--- src/rtl/uart_rx_byte_receiver.sv ---
// UART receive deframer: 2-flop line synchronizer, mid-bit sampling, one-cycle ready/error pulses.
// Define UART_RX_PARITY_EN for 8E1 framing; otherwise 8N1.
module uart_rx_byte_receiver #(
    parameter int unsigned CLKS_PER_BIT = 868,
    parameter int unsigned COUNTER_SIZE = 16
) (
    input  logic       CLK,
    input  logic       RST,
    input  logic       rx,
    output logic [7:0] rx_data,
    output logic       is_rx_ready,
    output logic       is_rx_busy,
    output logic       is_rx_error
);

    localparam logic [2:0] StIdle     = 3'd0;
    localparam logic [2:0] StStart    = 3'd1;
    localparam logic [2:0] StData     = 3'd2;
`ifdef UART_RX_PARITY_EN
    localparam logic [2:0] StParity   = 3'd3;
`endif
    localparam logic [2:0] StStop     = 3'd4;
    localparam logic [2:0] StWaitHigh = 3'd5;

    localparam logic [COUNTER_SIZE-1:0] CntLast = COUNTER_SIZE'(CLKS_PER_BIT - 1);
    localparam logic [COUNTER_SIZE-1:0] CntHalf = COUNTER_SIZE'(CLKS_PER_BIT / 2 - 1);

    logic                    rx_meta_q, rx_s_q;
    logic [2:0]              state_q, state_d;
    logic [COUNTER_SIZE-1:0] cnt_q, cnt_d;
    logic [2:0]              idx_q, idx_d;
    logic [7:0]              sh_q, sh_d;
    logic [7:0]              rx_data_q, rx_data_d;
    logic                    ready_q, ready_d;
    logic                    error_q, error_d;
    logic                    stop_good;
    logic                    sample;

`ifdef UART_RX_PARITY_EN
    logic par_err_q, par_err_d;
    assign stop_good = rx_s_q && !par_err_q;
`else
    assign stop_good = rx_s_q;
`endif

    assign sample = (cnt_q == CntLast);

    always_comb begin
        state_d   = state_q;
        cnt_d     = cnt_q;
        idx_d     = idx_q;
        sh_d      = sh_q;
        rx_data_d = rx_data_q;
        ready_d   = 1'b0;
        error_d   = 1'b0;
`ifdef UART_RX_PARITY_EN
        par_err_d = par_err_q;
`endif
        case (state_q)
            StIdle: begin
                cnt_d = '0;
                if (!rx_s_q) state_d = StStart;
            end
            StStart: begin
                if (cnt_q == CntHalf) begin
                    cnt_d   = '0;
                    idx_d   = 3'd0;
                    state_d = rx_s_q ? StIdle : StData;
`ifdef UART_RX_PARITY_EN
                    par_err_d = 1'b0;
`endif
                end else begin
                    cnt_d = cnt_q + 1'b1;
                end
            end
            StData: begin
                if (sample) begin
                    cnt_d       = '0;
                    sh_d[idx_q] = rx_s_q;
                    idx_d       = idx_q + 3'd1;
                    if (idx_q == 3'd7) begin
`ifdef UART_RX_PARITY_EN
                        state_d = StParity;
`else
                        state_d = StStop;
`endif
                    end
                end else begin
                    cnt_d = cnt_q + 1'b1;
                end
            end
`ifdef UART_RX_PARITY_EN
            StParity: begin
                if (sample) begin
                    cnt_d     = '0;
                    // Even parity: received bit must equal XOR of the data bits.
                    par_err_d = rx_s_q ^ (^sh_q);
                    state_d   = StStop;
                end else begin
                    cnt_d = cnt_q + 1'b1;
                end
            end
`endif
            StStop: begin
                if (sample) begin
                    cnt_d = '0;
                    if (stop_good) begin
                        rx_data_d = sh_q;
                        ready_d   = 1'b1;
                        state_d   = StIdle;
                    end else begin
                        error_d = 1'b1;
                        // A low line here is a break; hold off until it releases.
                        state_d = rx_s_q ? StIdle : StWaitHigh;
                    end
                end else begin
                    cnt_d = cnt_q + 1'b1;
                end
            end
            StWaitHigh: begin
                cnt_d = '0;
                if (rx_s_q) state_d = StIdle;
            end
            default: begin
                cnt_d   = '0;
                state_d = StIdle;
            end
        endcase
    end

    always_ff @(posedge CLK) begin
        if (RST) begin
            rx_meta_q <= 1'b1;
            rx_s_q    <= 1'b1;
            state_q   <= StIdle;
            cnt_q     <= '0;
            idx_q     <= 3'd0;
            sh_q      <= 8'h00;
            rx_data_q <= 8'h00;
            ready_q   <= 1'b0;
            error_q   <= 1'b0;
        end else begin
            rx_meta_q <= rx;
            rx_s_q    <= rx_meta_q;
            state_q   <= state_d;
            cnt_q     <= cnt_d;
            idx_q     <= idx_d;
            sh_q      <= sh_d;
            rx_data_q <= rx_data_d;
            ready_q   <= ready_d;
            error_q   <= error_d;
        end
    end

`ifdef UART_RX_PARITY_EN
    always_ff @(posedge CLK) begin
        if (RST) begin
            par_err_q <= 1'b0;
        end else begin
            par_err_q <= par_err_d;
        end
    end
`endif

    assign rx_data     = rx_data_q;
    assign is_rx_ready = ready_q;
    assign is_rx_error = error_q;
    assign is_rx_busy  = (state_q != StIdle);

endmodule
--- config.mk ---
export PLATFORM = ihp-sg13g2
export DESIGN_NAME = uart_rx_byte_receiver
export DESIGN_NICKNAME = d
export VERILOG_FILES = /design/src/rtl/uart_rx_byte_receiver.sv
export SDC_FILE = /design/constraint.sdc
export NUM_CORES = 1
export LEC_CHECK = 0
export BUFFER_PORTS_ARGS = -buffer_cell sg13g2_buf_2
export CAP_MARGIN = 10
export CORE_ASPECT_RATIO = 0.6
export CORE_MARGIN = 25
export CORE_UTILIZATION = 54
export CTS_CLUSTER_SIZE = 7
export DETAILED_ROUTE_END_ITERATION = 8
export PLACE_DENSITY = 0.77
export SYNTH_ARGS = -nofsm -noshare
export SYNTH_HDL_FRONTEND = slang
export SYNTH_SLANG_ARGS = --single-unit
--- constraint.sdc ---
create_clock -name CLK -period 1.4 [get_ports CLK]
set_clock_uncertainty 0.15 [all_clocks]
set_input_delay 0.28 -clock CLK [delete_from_list [all_inputs] [get_ports CLK]]
set_output_delay 0.28 -clock CLK [all_outputs]
set_load 0.005 [all_outputs]
# After elaboration in Yosys (flattened, before gate mapping)
# Index checks and enable logic that the tools add are counted.
[op_classes] addsub=2 n_mul=0 div=0 magnitude_cmp=2 n_eq_ne=13 n_shift=0 muxes=20 bitwise_logic=2 reduce_logical=10
[op_table] op="16-bit 2-to-1 mux" count=2
[op_table] op="16-bit one-hot mux with 2 select lines" count=1
[op_table] op="3-bit 2-to-1 mux" count=9
[op_table] op="16-bit by 1-bit adder with 16-bit output, second input constant" count=1
[op_table] op="16-bit by 10-bit == test with 1-bit output, second input constant" count=1
[op_table] op="16-bit by 9-bit == test with 1-bit output, second input constant" count=1
[op_table] op="3-bit one-hot mux with 5 select lines" count=1
[op_table] op="2-bit != test, second input constant" count=6
[op_table] op="3-bit == test, second input constant" count=3
[op_table] op="8-bit bitwise mux" count=1
[op_table] op="3-bit one-hot mux with 2 select lines" count=1
[op_table] op="3-bit AND reduction" count=2
[op_table] op="6-bit AND reduction" count=1
[op_table] op="3-bit by 4-bit < comparator with 1-bit output, second input constant" count=1
[op_table] op="3-bit by 1-bit adder with 3-bit output, second input constant" count=1
[op_table] op="1-bit demux with 3-bit select" count=1
[op_table] op="3-bit by 1-bit == test with 1-bit output, second input constant" count=1
[op_table] op="3-bit by 2-bit == test with 1-bit output, second input constant" count=1
[op_table] op="3-bit by 1-bit >= comparator with 1-bit output, second input constant" count=1
[op_table] op="3-bit logical NOT" count=1
[op_table] op="1-bit 2-to-1 mux" count=3
[op_table] op="3-bit nonzero test" count=1
[op_table] op="3-bit OR reduction" count=1
[op_table] op="2-bit 2-to-1 mux" count=1
[op_table] op="5 further kinds" count=6
[word_totals] register_bits=42 latchBits=0 ramBits=0 romBits=0 in_bits=3 out_inout_bits=11 word_cells=58 n_memories=0

# Logic depth before layout (Yosys ltp)
# Gate-level depths: netlist of the first run.
[logic_depth] depth_word=5 ltp_mapped=7 depth_no_buf=5

# Worst setup path before layout of the first run
# Ideal clock, no wire load.
[synth_timing] path_type="flip-flop to flip-flop" from="register cnt_q[11]" to="register rx_data_q[6] (netlist: rx_data[6])" setup_ps=126 t_arrival_ps=1101 t_required_ps=1124 slack_ps=23 stages_incl_launch_ff=8 n_path_buf=2 period_less_slack_ps=1377 cell_sequence="dfrbpq_1 -> nor4_2 -> nand4_1 -> buf_4 -> nor4_2 -> buf_8 -> nand2b_1 -> a21oi_1"
[synth_between] elab_chain_len=2
[synth_rtl] element="from (decl)" line="30" source="logic [COUNTER_SIZE-1:0] cnt_q, cnt_d;"
[synth_rtl] element="from (signal assigned)" line="146" source="cnt_q <= cnt_d;"
[synth_rtl] element="16-bit by 10-bit == test with 1-bit output" line="46" source="assign sample = (cnt_q == CntLast);"
[synth_rtl] element="3-bit AND reduction (no source line)"
[synth_rtl] element="to (signal assigned)" line="149" source="rx_data_q <= rx_data_d;"
[synth_rtl] element="to (decl)" line="33" source="logic [7:0] rx_data_q, rx_data_d;"
# Every way passes these cells.
# A chain may end at the register's enable or synchronous reset.

# Final worst setup path of the first run
[layout_timing] from="register cnt_q[15]" to="register sh_q[0]"
[layout_between] elab_chain_len=2
[layout_rtl] element="16-bit by 10-bit == test with 1-bit output" line="46"
[layout_rtl] element="2-bit AND reduction (no source line)"
[layout_rtl] element="to (signal assigned)" line="138" source="sh_q <= 8'h00;"
[layout_rtl] element="to (signal assigned)" line="148" source="sh_q <= sh_d;"
[layout_rtl] element="to (decl)" line="32" source="logic [7:0] sh_q, sh_d;"
# Every way passes these cells.

==> flow_summary.toml, run 1 <==
[die]
taps = 0
die_x_um = 161
start_util_pct = 56.4
pin_count = 14
std_cell_rows = 17
die_area_um2 = 18900
die_height_um = 117
coreArea_um2 = 7130

[critical_path]
cp.required_ns = 1.35
r2r_cells = 8
path_class = "flip-flop to flip-flop"
startpoint_type = "flip-flop"
regToRegStartpoint = "cnt_q[15]"
endpoint_kind = "flip-flop"
rrSetupSlack_ns = -0.06
crit_fanout = 7
cp.arrival_ns = 1.40
r2r-end = "sh_q[0]"

[routing]
wirelength_mm = 7.77
dr.pass1.iters = 4
viasPerCell = 5.71
drc = 0
ant_nets = 0
wl_per_cell_um = 21.3
drt_iter0_markers = 134
vias = 2085

[status]
status = "finished, violations left"
violations = "setup timing"

[yosys]
avgSynthCellArea_um2 = 16.3
ys_seq_area_share_pct = 51.2
synth.distinct_cells = 29
yosys_warnings = 1
synth_seq_cells = 42
synth.cell_area_um2 = 4020
syn_inst = 247

[global_route]
metal3_usage_pct = 10.4
track_usage_pct = 5.60
grt_antenna_before_repair = 0
grt_pass1_wl_mm = 12.5
grt_remaining_overflow = 0
grt_max_degree = 9
grt_pass1_vias = 2127
grtUsagemetal4_pct = 0
busiest_layer = "Metal2"
grt_util_metal2_pct = 12.1

[final_layout]
nets = 364
final_cell_mix = "tiehi (42), buf_1 (40), dfrbpq_1 (39)"
insertedDiodeCount = 0
areaGrowthSynthToFinish_pct = 28.2
stdcell_area_um2 = 5150
layout_commonest_cell = "tiehi"
utilization_pct = 72.3
fin_cells = 365
layout-drive-gt1-share_pct = 20.3

[hold_path]
min_path_type = "input pin to flip-flop"
worstHoldStart = "rx"
hold_depth = 2
min_to = "rx_meta_q"

[flow_run]
cap_viol_max_count = 0

[placement]
dpl_cell_area_um2 = 4710
dp_hpwl_mm = 5.70
numPortBuffers = 13
dp_slack_ns = -0.0732
place_inst = 339
routabilityCongestion = 0.474

[clock_network]
cts_sinks = 42
cts-root-buf = "buf_4"
clock_latency_ns = 0.23
path_clk_slew_ns = 0.05
htreeDepth = 3
cts_tree = "done"
cts.path.max_buffers = 2
numCtsBuffers = 9

[sta]
hold_viol = 0
maxSlewViolCount = 0
slew_headroom_pct = 90.3
worst_slack_ns = -0.0555
drv_fanout = 0
timing.fmax_mhz = 687
rsz0062_at_grt = "true"
worst_slew_pin_slew_ns = 0.243
layout_min_cycle_time_ns = 1.46
fin_crit_sh_pct = 104
setup_viol = 16

[power]
power_density_nw_per_um2 = 505
power_leakage_uw = 0.146
peakVddDrop_uv = 7440
finalPower_uw = 2600
how the worst max path moves through the flow:
stage,from,to,depth (start not counted)
3_3_place_gp,cnt_q[11],sh_q[6],7
4_1_cts,cnt_q[0],state_q[1],7
5_1_grt,cnt_q[15],sh_q[0],8
2_1_floorplan,cnt_q[11],rx_data[6],7
3_5_place_dp,cnt_q[10],rx_data[4],7
6_report,cnt_q[15],sh_q[0],8
metrics by stage:
step | TNS (ns) | hold slack, ns
after floorplan | 0 | 0.116
after global placement | 0 | 0.118
after detailed placement | -0.205 | 0.121
after CTS | -0.0396 | 0.0603
after global routing | -2.22 | 0.0555
final | -0.286 | 0.0670
cell usage after synthesis (all sizes together):
cell,n,area (um2)
or2,5,45.4
nand3,14,127
nor2b,3,27.2
o21ai,17,154
or4,2,29.0
nor2,22,160
nor3,12,109
or3,2,25.4
nand2,21,152
a21oi,22,200
nand4,9,98.0
buf,11,103
a21o,1,12.7
dfrbpq,42,2060
nand3b,2,25.4
tiehi,1,7.26
a22oi,1,10.8
inv,10,54.4
mux2,1,18.1
and2,7,63.5
nand2b,14,127
and4,2,29.0
xnor2,11,160
nor4,7,109
a221oi,5,72.6
xor2,3,43.5
where the power goes:
part	internal, uW	total [uW]	switching (uW)
logic	150	382	232
registers	1660	1690	27.8
clock network	249	528	279
total	2060	2600	539
worst max-delay path: stages, from the launching register on:
cell,delay (ns)
dfrbpq_2,0.20
nor4_2,0.16
nand4_1,0.14
buf_4,0.13
nor4_2,0.14
buf_2,0.13
buf_1,0.07
nand3_1,0.10
a21oi_1,0.10
cells by family (layout without fill, tap and decap cells):
group                  count (synthesis)  in the layout  share of synthesized area [%]
other                                  1             42                          0.181
flip-flops                            42             42                           51.2
AO/OA/AOI/OAI                         46             46                           11.2
AND/OR/NAND/NOR                      122            122                           28.0
XOR/XNOR                              14             14                           5.05
buffers and inverters                 21             98                           3.93
multiplexers                           1              1                          0.451
registers in the layout, summed over array words and instances (netlist names):
signal / cells
cnt_q: 16
rx_s_q: 1
sh_q: 8
rx_data: 8
is_rx_error: 1
state_q: 3
is_rx_ready: 1
idx_q: 3
rx_meta_q: 1
repair_timing:
action | 4_1_cts | 5_1_grt
pin swaps | 7 | 26
cloned | 0 | 0
setup buffers | 6 | 5
hold buffers | 0 | 0
resized for setup | 8 | 32
endpoints found under the setup margin | 13 | 35
cell type report:
cell class / instances / area (um2)
flip-flops and latches: 42 / 2060
fillers: 334 / 1970
multi-input cells: 183 / 1950
repair buffers: 73 / 622
tie cells: 42 / 305
clock buffers: 9 / 131
inverters: 10 / 54.4
clock inverters: 6 / 32.7
routing by layer:
layer	share of wire [%]	wire [um]	vias up
Metal5	0.41	32	-
Metal4	3.6	277	2
Metal3	49	3810	64
Metal2	47	3650	934
Metal1	-	-	1085
(Power assumes the default switching activity.)
==> run 2: changes to the inputs <==
CTS_BUF_LIST = sg13g2_buf_16   (was default)
==> run 2 against run 1 <==
  * First-iteration DRC count is 9.0% lower
  * Fmax grew 1.5%
  * Non-clock buffer count fell by 5
  * Clock power rose to 2.5 times the previous value
  * The flow still finishes with violations (setup timing)
  * Cell count shrank 1.4%
==> flow_summary.toml, run 2 (synthesis gave the netlist of run 1 again) <==
[power]
switchingPower_uw = 644
power_density_nw_per_um2 = 638
switching_share_pct = 18.9
pwr-share-clk_pct = 39.1
internal_power_uw = 2770
power_leakage_uw = 0.144
p_comb_share_pct = 11.2
finalPower_uw = 3410
seq_power_share_pct = 49.8
peakVddDrop_uv = 9560

[die]
coreArea_um2 = 7130
die_area_um2 = 18900
die_height_um = 117
start_util_pct = 56.4
taps = 0
die_x_um = 161
std_cell_rows = 17
pin_count = 14

[critical_path]
rrSetupSlack_ns = -0.03
endpoint_kind = "flip-flop"
cp.arrival_ns = 1.32
crit_start = "cnt_q[0]"
cp-endpoint = "rx_data[1]"
crit_fanout = 8
crit_slowest_cell = "or4_1"
startpoint_type = "flip-flop"
r2r-end = "rx_data[1]"
r2r_cells = 6
crit_family = "simple AND/OR/NAND/NOR gates"
path_depth = 6
path_class = "flip-flop to flip-flop"
critPathBufInv = 1
max_stage_delay_ns = 0.27
regToRegStartpoint = "cnt_q[0]"
cp.required_ns = 1.29
crit_chain = "nand4_1 > or4_1 > nor4_2 > buf_4 > nand2b_1 > a21oi_1"

[clock_network]
path_clk_slew_ns = 0.02
ctsHoldBuffers = 0
numCtsBuffers = 9
cts.path.max_buffers = 2
htreeDepth = 3
cts_tree = "done"
clock_latency_ns = 0.16
cts-root-buf = "buf_16"
cts_sinks = 42

[flow_run]
cap_viol_max_count = 0

[final_layout]
final_cell_mix = "tiehi (42), dfrbpq_1 (39), buf_1 (39)"
fin_cells = 360
largest_reg_flops = 16
insertedDiodeCount = 0
regMostFlops = "cnt_q"
layout-drive-gt1-share_pct = 17.8
layout_commonest_cell = "tiehi"
nets = 359
areaGrowthSynthToFinish_pct = 33.0
utilization_pct = 75.0

[routing]
drt_iter0_markers = 122
ant_nets = 0
dr.pass1.iters = 4
viasPerCell = 5.71
wl_per_cell_um = 21.3
drc = 0
wirelength_mm = 7.68
vias = 2056

[sta]
setup_viol = 13
hold_viol = 0
fin_crit_sh_pct = 102
worst_slack_ns = -0.0336
rsz0062_at_grt = "true"
tns_ns = -0.276
slew_headroom_pct = 84.9
drv_fanout = 0
timing.fmax_mhz = 698
maxSlewViolCount = 0
layout_min_cycle_time_ns = 1.43
worst_slew_pin_slew_ns = 0.379

[placement]
numPortBuffers = 13
dp_slack_ns = -0.0732
place_inst = 339
routabilityCongestion = 0.474
dp_hpwl_mm = 5.70

[global_route]
grt_pass1_wl_mm = 12.3
grt_antenna_before_repair = 0
grt_remaining_overflow = 0
grt_max_degree = 9
track_usage_pct = 5.55
grt_pass1_vias = 2111

[status]
violations = "setup timing"
status = "finished, violations left"

[hold_path]
min_path_type = "flip-flop to flip-flop"
-- run 2: area by class of cell --
class                   instances  area, um2
clock buffers                   9        408
clock inverters                 6       32.7
repair buffers                 68        562
flip-flops and latches         42       2060
tie cells                      42        305
fillers                       304       1780
multi-input cells             183       1920
inverters                      10       54.4
-- run 2: worst min path at each step --
stage                   start   endpoint  slack (ns)  cells past startpoint
global placement    rx_meta_q     rx_s_q        0.12                      1
global route               rx  rx_meta_q        0.14                      2
finish              rx_meta_q     rx_s_q        0.13                      1
floorplan           rx_meta_q     rx_s_q        0.12                      1
CTS                 rx_meta_q     rx_s_q        0.13                      1
detailed placement  rx_meta_q     rx_s_q        0.12                      1
-- run 2: power groups by stage --
stage	clock, uW	sequential [uW]	combinational [uW]
floorplan	0	1700	229
global placement	0	1710	349
detailed placement	0	1710	349
CTS	1350	1700	352
global route	1400	1700	426
finish	1330	1700	381
-- run 2: routing by layer --
layer / GRT usage, % / up-vias / wire length, um
Metal5: 0 / - / 0
Metal4: 0 / 0 / 233
Metal3: 10.5 / 57 / 3800
Metal2: 11.7 / 926 / 3640
Metal1: - / 1073 / -
-- run 2: stage by stage --
stage | area, um2 | hold WS, ns
after floorplan | 4320 | 0.116
after global placement | 4710 | 0.118
after detailed placement | 4710 | 0.121
after CTS | 5180 | 0.129
after global routing | 5350 | 0.137
final | 5350 | 0.127
-- run 2: timing repair --
item | CTS | global route
setup buffers | 1 | 5
endpoints found under the setup margin | 11 | 33
gates resized for setup | 5 | 26
pin swaps | 5 | 18
==> run 3: changes to the inputs <==
CORE_ASPECT_RATIO = default   (was 0.6)
GPL_ROUTABILITY_DRIVEN = 0   (was default)
==> run 3 against run 2 <==
  * The run still ends with setup timing unresolved
  * Critical path type unchanged
  * Register-to-register slack worse by 0.02 ns
  * Clock-buffer cell count unchanged
  * Clock power about the same
  * Sequential cell count is the same
  * Highest routed layer unchanged
  * Sequential share of layout area about the same
  * Cell count rose by 0.28%
==> flow_summary.toml, run 3 (synthesis gave the netlist of run 1 again) <==
[global_route]
track_usage_pct = 5.79
grt_remaining_overflow = 0
grt_pass1_vias = 1930
grt_pass1_wl_mm = 11.8
grt_max_degree = 9
grt_antenna_before_repair = 0

[sta]
hold_viol = 0
maxSlewViolCount = 0
worst_slack_ns = -0.0545
fin_crit_sh_pct = 104
setup_viol = 14
timing.fmax_mhz = 688
rsz0062_at_grt = "true"
slew_headroom_pct = 86.9
layout_min_cycle_time_ns = 1.45
drv_fanout = 0
worst_slew_pin_slew_ns = 0.328

[critical_path]
path_class = "flip-flop to flip-flop"
rrSetupSlack_ns = -0.05
cp-endpoint = "rx_data[4]"
r2r_cells = 8
startpoint_type = "flip-flop"
crit_start = "cnt_q[9]"
regToRegStartpoint = "cnt_q[9]"
endpoint_kind = "flip-flop"
r2r-end = "rx_data[4]"
cp.arrival_ns = 1.34
cp.required_ns = 1.29
crit_fanout = 7

[hold_path]
min_path_type = "input pin to flip-flop"
hold_depth = 2

[routing]
vias = 2026
drc = 0
ant_nets = 0
dr.pass1.iters = 4
wirelength_mm = 7.75
viasPerCell = 5.61
drt_iter0_markers = 154
wl_per_cell_um = 21.5

[clock_network]
cts_sinks = 42
clock_latency_ns = 0.16
path_clk_slew_ns = 0.02
cts-root-buf = "buf_16"
cts.path.max_buffers = 2
htreeDepth = 3
ctsHoldBuffers = 0
cts_tree = "done"
numCtsBuffers = 9

[die]
die_area_um2 = 18600
std_cell_rows = 22
die_height_um = 136
pin_count = 14
taps = 0
start_util_pct = 56.6
die_x_um = 136
coreArea_um2 = 7110

[power]
peakVddDrop_uv = 6850
power_leakage_uw = 0.142
power_density_nw_per_um2 = 638

[final_layout]
fillers = 319
largest_reg_flops = 16
utilization_pct = 75.3
insertedDiodeCount = 0
areaGrowthSynthToFinish_pct = 33.0
regMostFlops = "cnt_q"
layout_commonest_cell = "tiehi"
fin_cells = 361
final_cell_mix = "tiehi (42), dfrbpq_1 (38), buf_1 (38)"
layout-drive-gt1-share_pct = 16.6
nets = 360

[placement]
numPortBuffers = 13
place_inst = 333
dp_hpwl_mm = 5.50

[status]
status = "finished, violations left"
violations = "setup timing"

[flow_run]
cap_viol_max_count = 0
run 3: cell types whose count changed in the layout (fill, tap and decap cells not counted), moves of 3 or more:
cell | previous run | this run
a21oi_1 | 17 | 20
a21oi_2 | 5 | 2
buf_8 | 0 | 3
nor3_1 | 4 | 9
nor3_2 | 8 | 3
run 3: how the worst min path moves through the flow:
| stage | slack [ns] | end | from |
|---|---|---|---|
| floorplan | 0.12 | rx_s_q | rx_meta_q |
| global placement | 0.12 | rx_s_q | rx_meta_q |
| detailed placement | 0.14 | rx_s_q | rx_meta_q |
| CTS | 0.13 | rx_meta_q | rx |
| global route | 0.14 | rx_meta_q | rx |
| finish | 0.14 | rx_meta_q | rx |
run 3: timing repair:
action	4_1_cts	5_1_grt
endpoints found under the setup margin	12	31
gates resized for setup	4	25
pin swaps	7	12
setup buffers	5	8
run 3: worst max-delay path: stages, from the launching register on:
cell,delay [ns]
dfrbpq_2,0.19
nand4_1,0.15
or4_1,0.23
buf_1,0.10
nor4_2,0.13
buf_2,0.15
buf_8,0.10
nand2b_1,0.08
a21oi_1,0.07
run 3: metal layers:
layer / global-route usage (%) / vias to the layer above / part of all wire [%] / routed length, um
Metal1: - / 1077 / - / -
Metal2: 16.6 / 857 / 57 / 4430
Metal3: 7.45 / 92 / 36 / 2780
Metal4: 0.279 / 0 / 7.0 / 539
Metal5: 0 / - / 0 / 0
run 3: power breakdown:
part / switching, uW / internal [uW]
logic: 227 / 160
clock network: 380 / 945
registers: 26.8 / 1670
run 3: stage by stage:
stage | cell area, um2 | hold WS [ns] | setup TNS [ns] | power (uW) | worst slack [ns]
global placement | 4680 | 0.118 | -0.000150 | 2050 | -0.000150
CTS | 5170 | 0.127 | -0.0462 | 3400 | -0.0287
finish | 5350 | 0.137 | -0.367 | 3410 | -0.0545
floorplan | 4320 | 0.116 | 0 | 1930 | 0.0233
detailed placement | 4680 | 0.136 | -0.334 | 2050 | -0.0491
global route | 5350 | 0.141 | -1.64 | 3520 | -0.127
run 3: area by class of cell:
type	count	area, um2	share of cell area (%)
clock buffers	9	408	7.63
clock inverters	6	32.7	0.611
inverters	10	54.4	1.02
multi-input cells	183	1870	34.9
flip-flops and latches	42	2060	38.6
tie cells	42	305	5.70
repair buffers	69	617	11.5
